===== config.mk =====
export PLATFORM = ihp-sg13g2
export DESIGN_NAME = gaussian_blur_3x3
export DESIGN_NICKNAME = d
export VERILOG_FILES = /design/src/rtl/isp_pkg.sv /design/src/rtl/blur_kernel_3x3.sv /design/src/rtl/gaussian_blur_3x3.sv
export SDC_FILE = /design/constraint.sdc
export NUM_CORES = 1
export LEC_CHECK = 0
export BUFFER_PORTS_ARGS = -buffer_cell sg13g2_buf_4
export CAP_MARGIN = 20
export CORE_MARGIN = 30
export CORE_UTILIZATION = 35
export DETAILED_ROUTE_END_ITERATION = 7
export GPL_TIMING_DRIVEN = 0
export SYNTH_ARGS = -nofsm -noshare
export SYNTH_HDL_FRONTEND = slang
export SYNTH_SLANG_ARGS = --single-unit

===== constraint.sdc =====
create_clock -name clk -period 2.8 [get_ports clk]
set_input_delay 0.14 -clock clk [delete_from_list [all_inputs] [get_ports clk]]
set_output_delay 0.14 -clock clk [all_outputs]
set_load 0.02 [all_outputs]

===== src/rtl/isp_pkg.sv =====
// Shared types and constants for the Oriented-FAST ISP stages.
// Holds the blur FSM state type, the binomial kernel weights and a coordinate clamp helper.
package isp_pkg;

  typedef enum logic [2:0] {
    IDLE,
    PRELOAD,
    FETCH,
    LATCH,
    WRITE,
    DONE
  } blur_state_t;

  localparam int W_CORNER     = 1;
  localparam int W_EDGE       = 2;
  localparam int W_CENTRE     = 4;
  localparam int KERNEL_SHIFT = 4;

  // Clamp a signed coordinate into 0..lim-1 (edge replication at the borders).
  function automatic int clamp_coord(input int c, input int lim);
    if (c < 0) return 0;
    if (c > lim - 1) return lim - 1;
    return c;
  endfunction

endpackage


===== src/rtl/blur_kernel_3x3.sv =====
// Combinational 3x3 binomial kernel; window indexed [col][row].
// Define BLUR_ROUND_EN to round to nearest (saturated) instead of truncating.
module blur_kernel_3x3
  import isp_pkg::*;
(
  input  logic [2:0][2:0][7:0] win_i,
  output logic [7:0]           pix_o
);

  logic [9:0]  corners;
  logic [9:0]  edges;
  logic [11:0] sum;

  always_comb begin
    corners = 10'(win_i[0][0]) + 10'(win_i[2][0]) + 10'(win_i[0][2]) + 10'(win_i[2][2]);
    edges   = 10'(win_i[1][0]) + 10'(win_i[0][1]) + 10'(win_i[2][1]) + 10'(win_i[1][2]);
    sum     = 12'(corners) * 12'(W_CORNER)
            + 12'(edges) * 12'(W_EDGE)
            + 12'(win_i[1][1]) * 12'(W_CENTRE);
  end

`ifdef BLUR_ROUND_EN
  logic [12:0] sum_rnd;
  logic [12:0] shifted;

  always_comb begin
    sum_rnd = {1'b0, sum} + 13'd8;
    shifted = sum_rnd >> KERNEL_SHIFT;
    pix_o   = (shifted > 13'd255) ? 8'd255 : 8'(shifted);
  end
`else
  assign pix_o = 8'(sum >> KERNEL_SHIFT);
`endif

endmodule


===== src/rtl/gaussian_blur_3x3.sv =====
// Self-sequencing 3x3 Gaussian blur: raster-scans the greyscale SRAM, writes the blur SRAM.
// States: IDLE wait start | PRELOAD fill cols 0/1 | FETCH read col x+1 | LATCH last capture | WRITE emit+shift | DONE pulse
module gaussian_blur_3x3
  import isp_pkg::*;
#(
  parameter  int X_MAX = 400,
  parameter  int Y_MAX = 400,
  localparam int AW_X  = $clog2(X_MAX) + 1,
  localparam int AW_Y  = $clog2(Y_MAX) + 1
) (
  input  logic            clk,
  input  logic            n_rst,
  input  logic            start,
  output logic            ren_bw,
  output logic [AW_X-1:0] x_addr_bw,
  output logic [AW_Y-1:0] y_addr_bw,
  input  logic [7:0]      rdat_bw,
  output logic            wen_blur,
  output logic [AW_X-1:0] x_addr_blur,
  output logic [AW_Y-1:0] y_addr_blur,
  output logic [7:0]      wdat_blur,
  output logic            busy,
  output logic            blur_done
);

  blur_state_t          state_q, state_d;
  logic [AW_X-1:0]      x_q, x_d;
  logic [AW_Y-1:0]      y_q, y_d;
  logic [1:0]           r_q, r_d;
  logic [2:0][2:0][7:0] win_q;
  logic                 tag_v_q;
  logic [2:0]           tag_mask_q;
  logic [1:0]           tag_row_q;

  logic                 issue_v;
  logic [2:0]           issue_mask;
  logic                 shift;
  logic [AW_Y-1:0]      row_addr;
  logic [AW_X-1:0]      col_next;
  logic [7:0]           kern_pix;

  assign row_addr = AW_Y'(clamp_coord(int'(y_q) + int'(r_q) - 1, Y_MAX));
  assign col_next = AW_X'(clamp_coord(int'(x_q) + 1, X_MAX));

  blur_kernel_3x3 u_kernel (
    .win_i (win_q),
    .pix_o (kern_pix)
  );

  always_comb begin
    state_d     = state_q;
    x_d         = x_q;
    y_d         = y_q;
    r_d         = r_q;
    ren_bw      = 1'b0;
    x_addr_bw   = '0;
    y_addr_bw   = '0;
    wen_blur    = 1'b0;
    x_addr_blur = '0;
    y_addr_blur = '0;
    wdat_blur   = '0;
    blur_done   = 1'b0;
    busy        = (state_q != IDLE);
    issue_v     = 1'b0;
    issue_mask  = '0;
    shift       = 1'b0;

    case (state_q)
      IDLE: begin
        if (start) begin
          state_d = PRELOAD;
          x_d     = '0;
          y_d     = '0;
          r_d     = '0;
        end
      end
      PRELOAD: begin
        ren_bw     = 1'b1;
        y_addr_bw  = row_addr;
        issue_v    = 1'b1;
        issue_mask = 3'b011;
        if (r_q == 2'd2) begin
          r_d     = '0;
          state_d = FETCH;
        end else begin
          r_d = 2'(r_q + 2'd1);
        end
      end
      FETCH: begin
        ren_bw     = 1'b1;
        x_addr_bw  = col_next;
        y_addr_bw  = row_addr;
        issue_v    = 1'b1;
        issue_mask = 3'b100;
        if (r_q == 2'd2) begin
          r_d     = '0;
          state_d = LATCH;
        end else begin
          r_d = 2'(r_q + 2'd1);
        end
      end
      LATCH: state_d = WRITE;
      WRITE: begin
        wen_blur    = 1'b1;
        x_addr_blur = x_q;
        y_addr_blur = y_q;
        wdat_blur   = kern_pix;
        shift       = 1'b1;
        if (x_q < AW_X'(X_MAX - 1)) begin
          x_d     = AW_X'(x_q + 1'b1);
          state_d = FETCH;
        end else if (y_q < AW_Y'(Y_MAX - 1)) begin
          x_d     = '0;
          y_d     = AW_Y'(y_q + 1'b1);
          state_d = PRELOAD;
        end else begin
          state_d = DONE;
        end
      end
      DONE: begin
        blur_done = 1'b1;
        state_d   = IDLE;
      end
      default: state_d = IDLE;
    endcase
  end

  // Capture lands one cycle after its read; never coincides with the WRITE shift.
  always_ff @(posedge clk) begin
    if (!n_rst) begin
      state_q    <= IDLE;
      x_q        <= '0;
      y_q        <= '0;
      r_q        <= '0;
      win_q      <= '0;
      tag_v_q    <= 1'b0;
      tag_mask_q <= '0;
      tag_row_q  <= '0;
    end else begin
      state_q    <= state_d;
      x_q        <= x_d;
      y_q        <= y_d;
      r_q        <= r_d;
      tag_v_q    <= issue_v;
      tag_mask_q <= issue_mask;
      tag_row_q  <= r_q;
      if (shift) begin
        win_q[0] <= win_q[1];
        win_q[1] <= win_q[2];
      end else if (tag_v_q) begin
        for (int c = 0; c < 3; c++) begin
          if (tag_mask_q[c]) win_q[c][tag_row_q] <= rdat_bw;
        end
      end
    end
  end

endmodule


Yosys cells after proc, flatten, opt, wreduce, memory -nomap -nowiden
Index checks and enable logic that the tools add are counted.
{"block": "word_totals", "reg_bits": 103, "inputBits": 11, "output_inout_bits": 52, "wordCells": 113}
{"block": "classes", "add_sub_neg": 14, "magnitude_cmp": 8, "eq_ne": 12, "mux": 46, "bitwise": 1, "reduce_logical": 16}
{"cell": "$mux 10", "n": 13}
{"cell": "$mux 48", "n": 2}
{"cell": "$bwmux 24", "n": 3}
{"cell": "$mux 24", "n": 2}
{"cell": "$pmux 10 s2", "n": 2}
{"cell": "$add 10x8->10", "n": 3}
{"cell": "$add 10x1->10 const B", "n": 2}
{"cell": "$lt 10x9->1 const B", "n": 2}
{"cell": "$add 8x8->9", "n": 2}
{"cell": "$mux 9", "n": 2}
{"cell": "$demux 8 s2", "n": 1}
{"cell": "$mux 8", "n": 2}
{"cell": "$mux 3", "n": 5}
{"cell": "$pmux 3 s5", "n": 1}
{"cell": "$add 10x11->12", "n": 1}
{"cell": "$add 12x10->12", "n": 1}
{"cell": "$gt 12x10->1 const B", "n": 1}
{"cell": "$lt 12x1->1 const B", "n": 1}
{"cell": "$sub 11x1->12 const B", "n": 1}
{"cell": "$add 10x1->11 const B", "n": 1}
{"cell": "$add 10x2->11", "n": 1}
{"cell": "$gt 11x9->1 const B", "n": 1}
{"cell": "$lt 11x1->1 const B", "n": 1}
{"cell": "$add 9x8->10", "n": 1}
{"cell": "other kinds (22)", "n": 45}

Depth between registers and ports, before layout
Gate-level depths: netlist of the first run.
{"block": "logic_depth", "ltp_word": 8, "depth_mapped": 22, "ltp_nobuf": 17}

Hierarchy
From an unflattened synthesis of the first run, not the netlist that was laid out.
{"block": "hier_totals", "hier_cells": 1261, "area_unflattened_um2": 16305.6}
{"module": "gaussian_blur_3x3", "instances": 1, "cells_each": 738, "area_per_inst_um2": 10802.7, "seq_area_each_um2": 4947.9}
{"module": "blur_kernel_3x3", "instances": 1, "cells_each": 523, "area_per_inst_um2": 5502.8, "seq_area_each_um2": 0.0}

Worst setup path after synthesis of the first run
OpenSTA, ideal clock, no wires.
{"block": "synth_timing", "path_type": "register to output", "from": "register win_q[25] (netlist name)", "to": "output port wdat_blur[6]", "t_arrival_ns": 2.961, "t_required_ns": 2.660, "setup_slack_ns": -0.301, "stages_incl_launch_ff": 21, "path_buffers": 3, "cell_sequence": "dfrbpq_1 xor2_1 xnor2_1 or3_2 a21o_2 buf_8 a22oi_1 buf_4 o21ai_1 a221oi_1 buf_4 o21ai_1 nand3_1 nor4_2 xnor2_1 nand2_2 nand3_1 nand4_1 a221oi_1 or4_1 nand4_1"}
{"block": "synth_between", "elab_chain_cells": 6}
{"element": "start, declared", "line_no": "gaussian_blur_3x3.sv:30", "rtl": "logic [2:0][2:0][7:0] win_q;"}
{"element": "start signal, assigned by index", "line_no": "gaussian_blur_3x3.sv:152", "rtl": "if (tag_mask_q[c]) win_q[c][tag_row_q] <= rdat_bw;"}
{"element": "$add 8x8->9", "line_no": "blur_kernel_3x3.sv:16", "rtl": "edges = 10'(win_i[1][0]) + 10'(win_i[0][1]) + 10'(win_i[2][1]) + 10'(win_i[1][2]);"}
{"element": "$add 9x8->10", "line_no": "blur_kernel_3x3.sv:16"}
{"element": "$add 10x8->10", "line_no": "blur_kernel_3x3.sv:16"}
{"element": "$add 10x11->12", "line_no": "blur_kernel_3x3.sv:18", "rtl": "+ 12'(edges) * 12'(W_EDGE)"}
{"element": "$add 12x10->12", "line_no": "blur_kernel_3x3.sv:19", "rtl": "+ 12'(win_i[1][1]) * 12'(W_CENTRE);"}
{"element": "$mux 8", "line_no": "gaussian_blur_3x3.sv:68", "rtl": "case (state_q)"}
{"element": "end, declared", "line_no": "gaussian_blur_3x3.sv:21", "rtl": "output logic [7:0] wdat_blur,"}
No other way between the ends.

Worst setup path in the final report of the first run
{"block": "layout_timing", "from": "register win_q[1] (netlist name)", "to": "output port wdat_blur[4]"}
{"block": "layout_between", "elab_chain_cells": 6}
{"element": "$add 8x8->9", "line_no": "blur_kernel_3x3.sv:15", "rtl": "corners = 10'(win_i[0][0]) + 10'(win_i[2][0]) + 10'(win_i[0][2]) + 10'(win_i[2][2]);"}
{"element": "$add 10x8->10 (2 in a row)", "line_no": "blur_kernel_3x3.sv:15"}
{"element": "$add 10x11->12", "line_no": "blur_kernel_3x3.sv:18"}
{"element": "$add 12x10->12", "line_no": "blur_kernel_3x3.sv:19"}
{"element": "$mux 8", "line_no": "gaussian_blur_3x3.sv:68"}
No other way between the ends.

==> results of run 1 <==
## how the worst max path moves through the flow
| stage | start | to | slack (ps) |
|---|---|---|---|
| 6_report | win_q[1] | wdat_blur[4] | -860 |
| 5_1_grt | win_q[1] | wdat_blur[6] | -1110 |
| 4_1_cts | win_q[49] | wdat_blur[6] | -820 |
| 3_5_place_dp | win_q[1] | wdat_blur[6] | -1360 |
| 3_3_place_gp | win_q[1] | wdat_blur[6] | -1100 |
| 2_1_floorplan | win_q[25] | wdat_blur[6] | -260 |
## critical path: cells and delay by family, from the launching register on
kind / cells / cell delay, ps
AO/OA/AOI/OAI: 7 / 910
XOR/XNOR: 1 / 160
buffers and inverters: 7 / 700
flip-flops: 1 / 200
multiplexers: 2 / 310
AND/OR/NAND/NOR: 7 / 950
## synth_stat cells (all sizes together) (9+ instances only)
cell / number
o21ai: 148
buf: 124
and3: 12
xnor2: 94
inv: 58
xor2: 25
a21oi: 167
nand3: 32
a21o: 24
and2: 58
nor4: 9
nor2: 152
nor2b: 41
nand4: 31
nand2: 102
or2: 17
a221oi: 15
mux2: 21
nand2b: 12
dfrbpq: 101
a22oi: 25
nor3: 44
## cells by family after synthesis
kind of cell              share of synthesized area (%)
AOI/OAI and AO/OA                                  21.8
xor gates and xnor gates                           10.3
buffers and inverters                              8.60
DFF                                                29.5
muxes                                              2.28
other                                            0.0864
and+or+nand+nor                                    27.5
## where the power goes
group	total, uW	internal (uW)	switching, uW
logic	1010	411	597
clock network	1340	869	469
registers	2100	2060	42.7
## per-stage QoR
stage	setup TNS [ps]	cell area (um^2)
final	-4780	21000
after detailed placement	-7710	18900
after global routing	-6570	21000
after floorplan	-572	17600
after global placement	-5780	18400
after CTS	-4600	20500
## final cells by class
class	count	area share [%]
clock inverter	11	0.286
clock buffer	17	3.58
multi-input combinational	1051	50.4
sequential	101	23.7
buffer	116	4.94
inverter	58	1.52
timing repair buffer	254	11.9
tie	104	3.60
## registers in the layout, summed over array words and instances (netlist names)
name and flops:
win_q 72, y_q 10, x_q 9, state_q 3, r_q 2, tag_mask_q 2, tag_row_q 2, tag_v_q 1
## routing by layer
metal | up-vias | track usage [%] | routed length, um
Metal1 | 5271 | - | -
Metal2 | 4639 | 18.2 | 23000
Metal3 | 348 | 11.7 | 19400
Metal4 | 7 | 0.0995 | 2020
Metal5 | - | 0 | 60
## what timing repair did
item,4_1_cts,5_1_grt
endpoints found under the setup margin,8,8
setup buffers,84,52
endpoints found under the hold margin,0,1
resized for setup,57,25
hold buffers,0,1
pin swaps,59,65
==> results.cfg, run 1 <==
[worst_setup_path]
critical_path.max_stage_delay_ps = 210
worst_path_max_delay_cell = nand3_1
critical_path_peak_fanout = 6
worstRegToRegCells = 13
reg2reg_to = y_q[5]
critPathLaunchType = register
critical_path_class = register to output pin
ordered_list_of_cells_on_the_worst_path = buf_2, xnor2_1, nand3_1, nand4_1, nand3_1, a221oi_1, o21ai_1, buf_4, o21ai_1, buf_2, buf_2, mux2_1, and4_1, a21o_1, buf_1, a21oi_2, o21ai_1, a21oi_2, buf_1, nor2_2, or4_1, nand4_1, mux2_2, buf_8
reg2reg_setup_slack_ps = 680
critical_path_required_ps = 2660
setup.worst_path.end_class = output pin
worst-endpoint-arrival_ps = 3520
r2r_start = x_q[1]

[global_route]
grt_max_degree = 17
via_count_of_the_first_global_routing_pass = 9571
grt_first_pass_wirelength_um = 66300
sum_of_overflow_across_all_layers_after_global_routing = 0
initial_antenna_violation_count = 0
grt_use_total_pct = 7.33

[routing]
route.detailed.drc = 0
route.final.wire_length_um = 44500
drt_iter0_drc = 703
drt.antenna.violating_nets = 0
via_count = 10265
average_wire_per_standard_cell_um = 26.0
number_of_iterations_in_the_first_detailed_routing_pass = 5
post_drt_via_cell_ratio = 6.00

[placed_design]
post-place-ws_ps = -1360
placed_cells = 1558
count_of_input_and_output_buffers = 58
dp_hpwl_um = 34500
gpl.final_weighted_congestion = 0.524

[die]
fp.dieW_um = 279
dieArea_mm2 = 0.0779
num_rows = 57
ioPinCount = 63
n_tap_cell = 0
dieHeight_um = 279
initial_utilization_pct = 35.7
placeableCoreArea_mm2 = 0.0471

[min_path]
min_to = win_q[9]
holdCritStartpoint = rdat_bw[1]
hold_class = input port to register
hold_depth = 3

[timing]
finClkSkew_ps = 23.2
final_hold_violation_count = 0
slew_headroom_pct = 80.8
fin_ws_ps = -863
finalSetupViolations = 8
post-route-period-util_pct = 131
clock.fmax_mhz = 273
timing.final.crit_period_ps = 3660
final-max-slew-violation-count = 0
whs_ps = 61.5
drv_fanout = 1
rsz_0062_raised_after_global_routing = yes
worst_tran_pin_value_ps = 480

[clock_tree]
worstSkewPairLatency_ps = 320
number_of_buffers_added_by_the_clock_tree_synthesis_step = 17
cts-root-buf = buf_8
tritoncts = done
cts_sinks = 101
clk_pin_slew_ps = 30
cts.htree.levels = 4
cts.path.max_buffers = 2

[layout]
drive_above_1_share_pct = 11.3
synthToLayoutAreaGrowth_pct = 24.8
layout_commonest_cell = buf_1
final.fill_count = 3020
nNetsFinal = 1714
finalCoreUtilization_pct = 44.5
antennaDiodeCount = 0
layoutNonFillerInstCount = 1712
multi_input_comb_area_mm2 = 0.0106
layout.cells.most_common_list = 255 x buf_1, 156 x a21oi_1, 148 x o21ai_1
area.sequential_mm2 = 0.00497

[logic_synthesis]
yosys_register_bits = 101
yosys_warnings = 1
synth.cell_area_mm2 = 0.0168
synth_largest_area_cell = dfrbpq_1
yosys_most_used_dff = dfrbpq_1
synth_cells = 1336
mean_syn_cell_area_um2 = 12.6
yosysSeqAreaShare_pct = 29.5
synth.area.top_cells = dfrbpq_1 29%, a21oi_1 9.0%, xnor2_1 8.1%
synthDistinctLibCells = 42
synth.top_cell.area_share_pct = 29.5

[power]
ir_worst_vdd_mv = 9.68
post-layout-total-power_uw = 4450
p_leak_uw = 1.72
power_per_cell_area_mw_per_mm2 = 212

[job]
timing.max_cap.violations = 0

[status]
violations = max-fanout violations, negative setup slack
status = complete, but fails checks
Note: power is estimated with default switching activity, not from simulation.
==> inputs of run 2 (changes only) <==
--- a/config.mk
+++ b/config.mk
@@ -7,10 +7,13 @@
 export LEC_CHECK = 0
 export BUFFER_PORTS_ARGS = -buffer_cell sg13g2_buf_4
 export CAP_MARGIN = 20
+export CELL_PAD_IN_SITES_DETAIL_PLACEMENT = 0
+export CELL_PAD_IN_SITES_GLOBAL_PLACEMENT = 2
 export CORE_MARGIN = 30
 export CORE_UTILIZATION = 35
 export DETAILED_ROUTE_END_ITERATION = 7
 export GPL_TIMING_DRIVEN = 0
+export PLACE_DENSITY_LB_ADDON = 0.1
 export SYNTH_ARGS = -nofsm -noshare
 export SYNTH_HDL_FRONTEND = slang
 export SYNTH_SLANG_ARGS = --single-unit
==> constraint.sdc (replaced) <==
create_clock -name clk -period 3.6 [get_ports clk]
set_input_delay 0.18 -clock clk [delete_from_list [all_inputs] [get_ports clk]]
set_output_delay 0.18 -clock clk [all_outputs]
set_load 0.02 [all_outputs]
==> run 2 against run 1 <==
Against the previous run:
- the flow still finishes with violations (max-fanout violations, negative setup slack)
- sequential cell count unchanged
- cell area increased by 1.1%
- first-iteration DRC count fell by 15%
- clock power decreased by 22%
- wire length increased by 1.1%
- sequential share of layout area fell by 0.31 points
- register-to-register slack improved by 780 ps
- critical path type unchanged
- worst hold slack improved by 29 ps
- largest power group unchanged
- sequential power down 22%
- die area unchanged
- critical path depth did not move
==> results.cfg, run 2 (same netlist as run 1, synthesis figures left out) <==
[status]
status = complete, but fails checks
violations = max-fanout violations, negative setup slack

[placed_design]
count_of_input_and_output_buffers = 58
placed_cells = 1558
dp_hpwl_um = 35100
gpl.final_weighted_congestion = 0.508
placedInstanceArea_mm2 = 0.0188

[power]
pwr-share-seq_pct = 47.0
ir_worst_vdd_mv = 4.07
pwr-share-comb_pct = 22.7
p_leak_uw = 1.71
power.share.switching_pct = 25.0
p_int_uw = 2600
power_per_cell_area_mw_per_mm2 = 164
power.net_switching_uw = 867
power.clock.fraction_pct = 30.3
post-layout-total-power_uw = 3470

[timing]
drv_fanout = 1
finClkSkew_ps = 12.9
timing.final.crit_period_ps = 3650
fin_ws_ps = -54.7
post-route-period-util_pct = 102
slew_headroom_pct = 81.5
finalSetupViolations = 5
worst_tran_pin_value_ps = 463
final_hold_violation_count = 0
clock.fmax_mhz = 274
final-max-slew-violation-count = 0
rsz_0062_raised_after_global_routing = yes
finalSetupTns_ps = -167

[clock_tree]
cts.path.max_buffers = 2
tritoncts = done
worstSkewPairLatency_ps = 310
cts-root-buf = buf_8
cts.htree.levels = 4
clk_pin_slew_ps = 30
number_of_buffers_added_by_the_clock_tree_synthesis_step = 17
cts_sinks = 101
hold_fix_buffers_cts = 0

[routing]
route.detailed.drc = 0
average_wire_per_standard_cell_um = 25.9
route.final.wire_length_um = 45000
number_of_iterations_in_the_first_detailed_routing_pass = 4
drt.antenna.violating_nets = 0
drt_iter0_drc = 600
post_drt_via_cell_ratio = 5.82
via_count = 10112

[layout]
finish.instance_area_mm2 = 0.0212
drive_above_1_share_pct = 10.9
layout_commonest_cell = buf_1
synthToLayoutAreaGrowth_pct = 26.2
layoutNonFillerInstCount = 1738
largest_register_ffs = 72
register_with_the_most_flip_flops = win_q
largest_regs = win_q: 72 flops, y_q: 10 flops, x_q: 9 flops
layout.cells.most_common_list = 279 x buf_1, 157 x a21oi_1, 148 x o21ai_1
nNetsFinal = 1740
antennaDiodeCount = 0

[global_route]
grt_max_degree = 17
grt_use_total_pct = 7.58
sum_of_overflow_across_all_layers_after_global_routing = 0
via_count_of_the_first_global_routing_pass = 9840
initial_antenna_violation_count = 0
grt_first_pass_wirelength_um = 67600

[die]
placeableCoreArea_mm2 = 0.0471
dieHeight_um = 279
n_tap_cell = 0
ioPinCount = 63
initial_utilization_pct = 35.7
fp.dieW_um = 279
dieArea_mm2 = 0.0779
num_rows = 57

[worst_setup_path]
critical_path_class = register to output pin
setup.worst_path.end_class = output pin
critical_path.max_stage_delay_ps = 220
worst-endpoint-arrival_ps = 3470
ordered_list_of_cells_on_the_worst_path = buf_8, buf_16, xnor2_1, nand3_1, nand4_1, nand3_1, a221oi_1, o21ai_1, buf_4, o21ai_1, buf_2, buf_2, a21o_1, and4_1, a21o_2, and3_1, o21ai_1, a21oi_2, buf_2, a21oi_2, o21ai_1, nand4_1, mux2_2, buf_8
critical_path_required_ps = 3420
worst_path_most_repeated_cell = o21ai_1
critical_path_peak_fanout = 7
critPathLaunchType = register
worst_path_max_delay_cell = a221oi_1

[min_path]
hold_class = input port to register

[job]
timing.max_cap.violations = 0
==> run 2: changes by cell type in the layout (fill, tap and decap cells not counted), sizes merged <==
cell | previous run | this run
dlygate4sd3 | 1 | 0
buf | 386 | 413
==> run 2: timing repair <==
item	CTS	global route
endpoints found under the setup margin	7	6
endpoints found under the hold margin	0	0
setup buffers	141	24
resized for setup	54	22
pin swaps	72	47
==> run 2: layout make-up <==
class	instances	area (um^2)
fillers	3044	25900
multi-input cells	1051	10600
flip-flops and latches	101	4960
repair buffers	278	2740
plain buffers	118	1050
tie cells	104	755
clock buffers	17	749
inverters	58	319
clock inverters	11	59.9
==> run 2: path summary, 6_finish.rpt <==
| check | from | endpoint | slack (ps) | cells after the start |
|---|---|---|---|---|
| max reg2reg | x_q[1] | y_q[8] | 1460 | 13 |
| min | rdat_bw[0] | win_q[16] | 90 | 3 |
| max | win_q[49] | wdat_blur[4] | -50 | 24 |
| min reg2reg | y_q[8] | y_q[8] | 330 | 2 |
==> run 2: metal layers <==
layer	global-route usage [%]	up-vias	wire, um
Metal1	-	5317	-
Metal2	19.2	4533	24200
Metal3	11.7	260	19300
Metal4	0.183	2	1520
Metal5	0	-	18
==> run 2: power groups by stage <==
stage	Combinational (uW)	Sequential [uW]	Clock, uW
floorplan	503	1640	0
detailed placement	717	1640	0
global placement	691	1640	0
global route	874	1630	1120
finish	788	1630	1050
CTS	781	1630	1080
==> run 2: stage by stage <==
stage / hold slack [ps] / util (%) / worst slack [ps]
2_1_floorplan: 287 / - / 459
3_3_place_gp: 317 / 39.1 / -336
3_5_place_dp: 318 / 40.0 / -509
4_1_cts: 54.6 / 44.5 / -37.3
5_1_grt: 40.0 / 45.0 / -394
6_report: 90.5 / 45.0 / -54.7
==> run 2: critical path, delay by kind of cell, from the launching register on <==
| family | cells | cell delay (ps) |
|---|---|---|
| buf+inv | 7 | 660 |
| simple gates | 6 | 860 |
| compound gates | 9 | 1080 |
| xor+xnor | 1 | 160 |
| mux | 1 | 190 |
| flops | 1 | 190 |
==> inputs of run 3 (changes only) <==
--- a/config.mk
+++ b/config.mk
@@ -9,7 +9,7 @@
 export CAP_MARGIN = 20
 export CELL_PAD_IN_SITES_DETAIL_PLACEMENT = 0
 export CELL_PAD_IN_SITES_GLOBAL_PLACEMENT = 2
-export CORE_MARGIN = 30
+export CORE_MARGIN = 25
 export CORE_UTILIZATION = 35
 export DETAILED_ROUTE_END_ITERATION = 7
 export GPL_TIMING_DRIVEN = 0
==> run 3 against run 2 <==
Against the previous run:
- the run still ends with max-fanout violations, negative setup slack unresolved
- clock power about the same
- critical path type unchanged
- cell area shrank 2.3%
- final cell count fell by 3.0%
- clock skew down 2.0 ps
- worst setup slack got worse by 9.3 ps
- critical endpoint unchanged
- register-to-register slack improved by 50 ps
- sequential power barely moved
- sequential share of layout area up 0.55 points
- highest routed layer unchanged
- total power fell by 0.67%
- die area down 7.0%
- worst hold slack hardly changed
- global-route usage grew 0.41 points
==> results.cfg, run 3 (same netlist as run 1, synthesis figures left out) <==
[worst_setup_path]
worst-endpoint-arrival_ps = 3480
worst_path_most_repeated_cell = xnor2_1
worstRegToRegCells = 13
r2r_start = x_q[1]
critical_path.max_stage_delay_ps = 200
crit_end = wdat_blur[4]
critical_path_required_ps = 3420
setup.worst_path.end_class = output pin
critical_path_class = register to output pin
reg2reg_to = y_q[6]
reg2reg_setup_slack_ps = 1510
worst_path_max_delay_cell = or3_2
critical_path_peak_fanout = 7
worst_setup_path_startpoint = win_q[9]
critPathLaunchType = register

[power]
power.clock.fraction_pct = 30.6
p_int_uw = 2590
post-layout-total-power_uw = 3450
pwr-share-comb_pct = 22.2
pwr-share-seq_pct = 47.3
ir_worst_vdd_mv = 6.12
power.share.switching_pct = 24.9
p_leak_uw = 1.73
power_per_cell_area_mw_per_mm2 = 167
power.net_switching_uw = 858

[layout]
largest_regs = win_q: 72 flops, y_q: 10 flops, x_q: 9 flops
layout_commonest_cell = buf_1
largest_register_ffs = 72
synthToLayoutAreaGrowth_pct = 23.2
final.fill_count = 3074
antennaDiodeCount = 0
layout.cells.most_common_list = 231 x buf_1, 161 x a21oi_1, 148 x o21ai_1
register_with_the_most_flip_flops = win_q
layoutNonFillerInstCount = 1686
nNetsFinal = 1688
drive_above_1_share_pct = 10.4

[timing]
drv_fanout = 1
finalSetupTns_ps = -170
timing.final.crit_period_ps = 3660
finalSetupViolations = 4
whs_ps = 90.4
finClkSkew_ps = 10.9
clock.fmax_mhz = 273
slew_headroom_pct = 80.5
fin_ws_ps = -64.0
final-max-slew-violation-count = 0
final_hold_violation_count = 0
post-route-period-util_pct = 102
rsz_0062_raised_after_global_routing = yes
worst_tran_pin_value_ps = 489

[clock_tree]
cts.path.max_buffers = 2
cts_sinks = 101
clk_pin_slew_ps = 30
worstSkewPairLatency_ps = 310
cts-root-buf = buf_8
hold_fix_buffers_cts = 0
tritoncts = done
number_of_buffers_added_by_the_clock_tree_synthesis_step = 17
cts.htree.levels = 4

[global_route]
grt.metal3_usage_pct = 12.6
grt_max_degree = 17
grt_use_total_pct = 7.99
grt_use_metal4_pct = 0.225
grt_first_pass_wirelength_um = 66800
globalRoutemetal2Util_pct = 19.9
initial_antenna_violation_count = 0
global_route.peak_usage_layer = Metal2
sum_of_overflow_across_all_layers_after_global_routing = 0
via_count_of_the_first_global_routing_pass = 9897

[routing]
number_of_iterations_in_the_first_detailed_routing_pass = 5
drt.antenna.violating_nets = 0
route.detailed.drc = 0
average_wire_per_standard_cell_um = 26.2
route.final.wire_length_um = 44100
via_count = 9922
drt_iter0_drc = 589
post_drt_via_cell_ratio = 5.88

[die]
placeableCoreArea_mm2 = 0.0471
fp.dieW_um = 269
ioPinCount = 63
n_tap_cell = 0
initial_utilization_pct = 35.7
dieHeight_um = 269
dieArea_mm2 = 0.0724
num_rows = 57

[status]
violations = max-fanout violations, negative setup slack
status = complete, but fails checks

[placed_design]
placed_cells = 1558
count_of_input_and_output_buffers = 58
gpl.final_weighted_congestion = 0.516
post-place-ws_ps = -544
dp_hpwl_um = 35100

[min_path]
hold_class = input port to register

[job]
timing.max_cap.violations = 0
-- run 3: changes by cell type in the layout (fill, tap and decap cells not counted), sizes merged --
cell / before / now
buf: 413 / 361
-- run 3: worst min-delay path by stage --
| stage | slack [ps] | endpoint | cells after the start | from |
|---|---|---|---|---|
| 2_1_floorplan | 290 | x_q[8] | 2 | x_q[8] |
| 3_3_place_gp | 310 | x_q[8] | 2 | x_q[8] |
| 3_5_place_dp | 320 | x_q[8] | 2 | x_q[8] |
| 4_1_cts | 50 | win_q[16] | 3 | rdat_bw[0] |
| 5_1_grt | 60 | win_q[15] | 3 | rdat_bw[7] |
| 6_report | 90 | win_q[16] | 3 | rdat_bw[0] |
-- run 3: area by class of cell --
class,count,area (um^2),area share [%]
repair buffers,223,2250,10.9
clock buffers,17,749,3.62
plain buffers,121,1090,5.27
flip-flops and latches,101,4960,23.9
inverters,58,319,1.54
tie cells,104,755,3.65
clock inverters,11,59.9,0.289
multi-input cells,1051,10500,50.8
-- run 3: per-layer routing --
| metal | vias to the layer above | part of all wire [%] | wire, um |
|---|---|---|---|
| Metal5 | - | 0.023 | 10 |
| Metal4 | 2 | 3.6 | 1570 |
| Metal3 | 199 | 43 | 19100 |
| Metal2 | 4503 | 53 | 23400 |
| Metal1 | 5218 | - | - |
-- run 3: power groups by stage --
stage	registers [uW]	clock network (uW)	logic, uW
finish	1630	1050	764
CTS	1630	1080	757
floorplan	1640	0	503
global route	1630	1120	852
global placement	1640	0	690
detailed placement	1640	0	718
-- run 3: worst max-delay path, delay by kind of cell, from the launching register on --
kind / cells / cell delay, ps
AOI/OAI and AO/OA: 7 / 850
xor gates and xnor gates: 4 / 510
buffers and inverters: 9 / 910
DFF: 1 / 180
muxes: 1 / 200
and+or+nand+nor: 4 / 530
-- run 3: timing repair --
| item | CTS | global route |
|---|---|---|
| resized for setup | 47 | 13 |
| setup buffers | 93 | 10 |
| setup endpoints to repair | 7 | 5 |
| pin swaps | 54 | 24 |
| hold endpoints to repair | 0 | 0 |
-- run 3: through the flow --
stage / instance area (um^2) / util (%)
after floorplan: 17500 / -
after global placement: 18400 / 39.1
after detailed placement: 18800 / 40.0
after CTS: 20600 / 43.7
after global routing: 20700 / 44.0
final: 20700 / 44.0
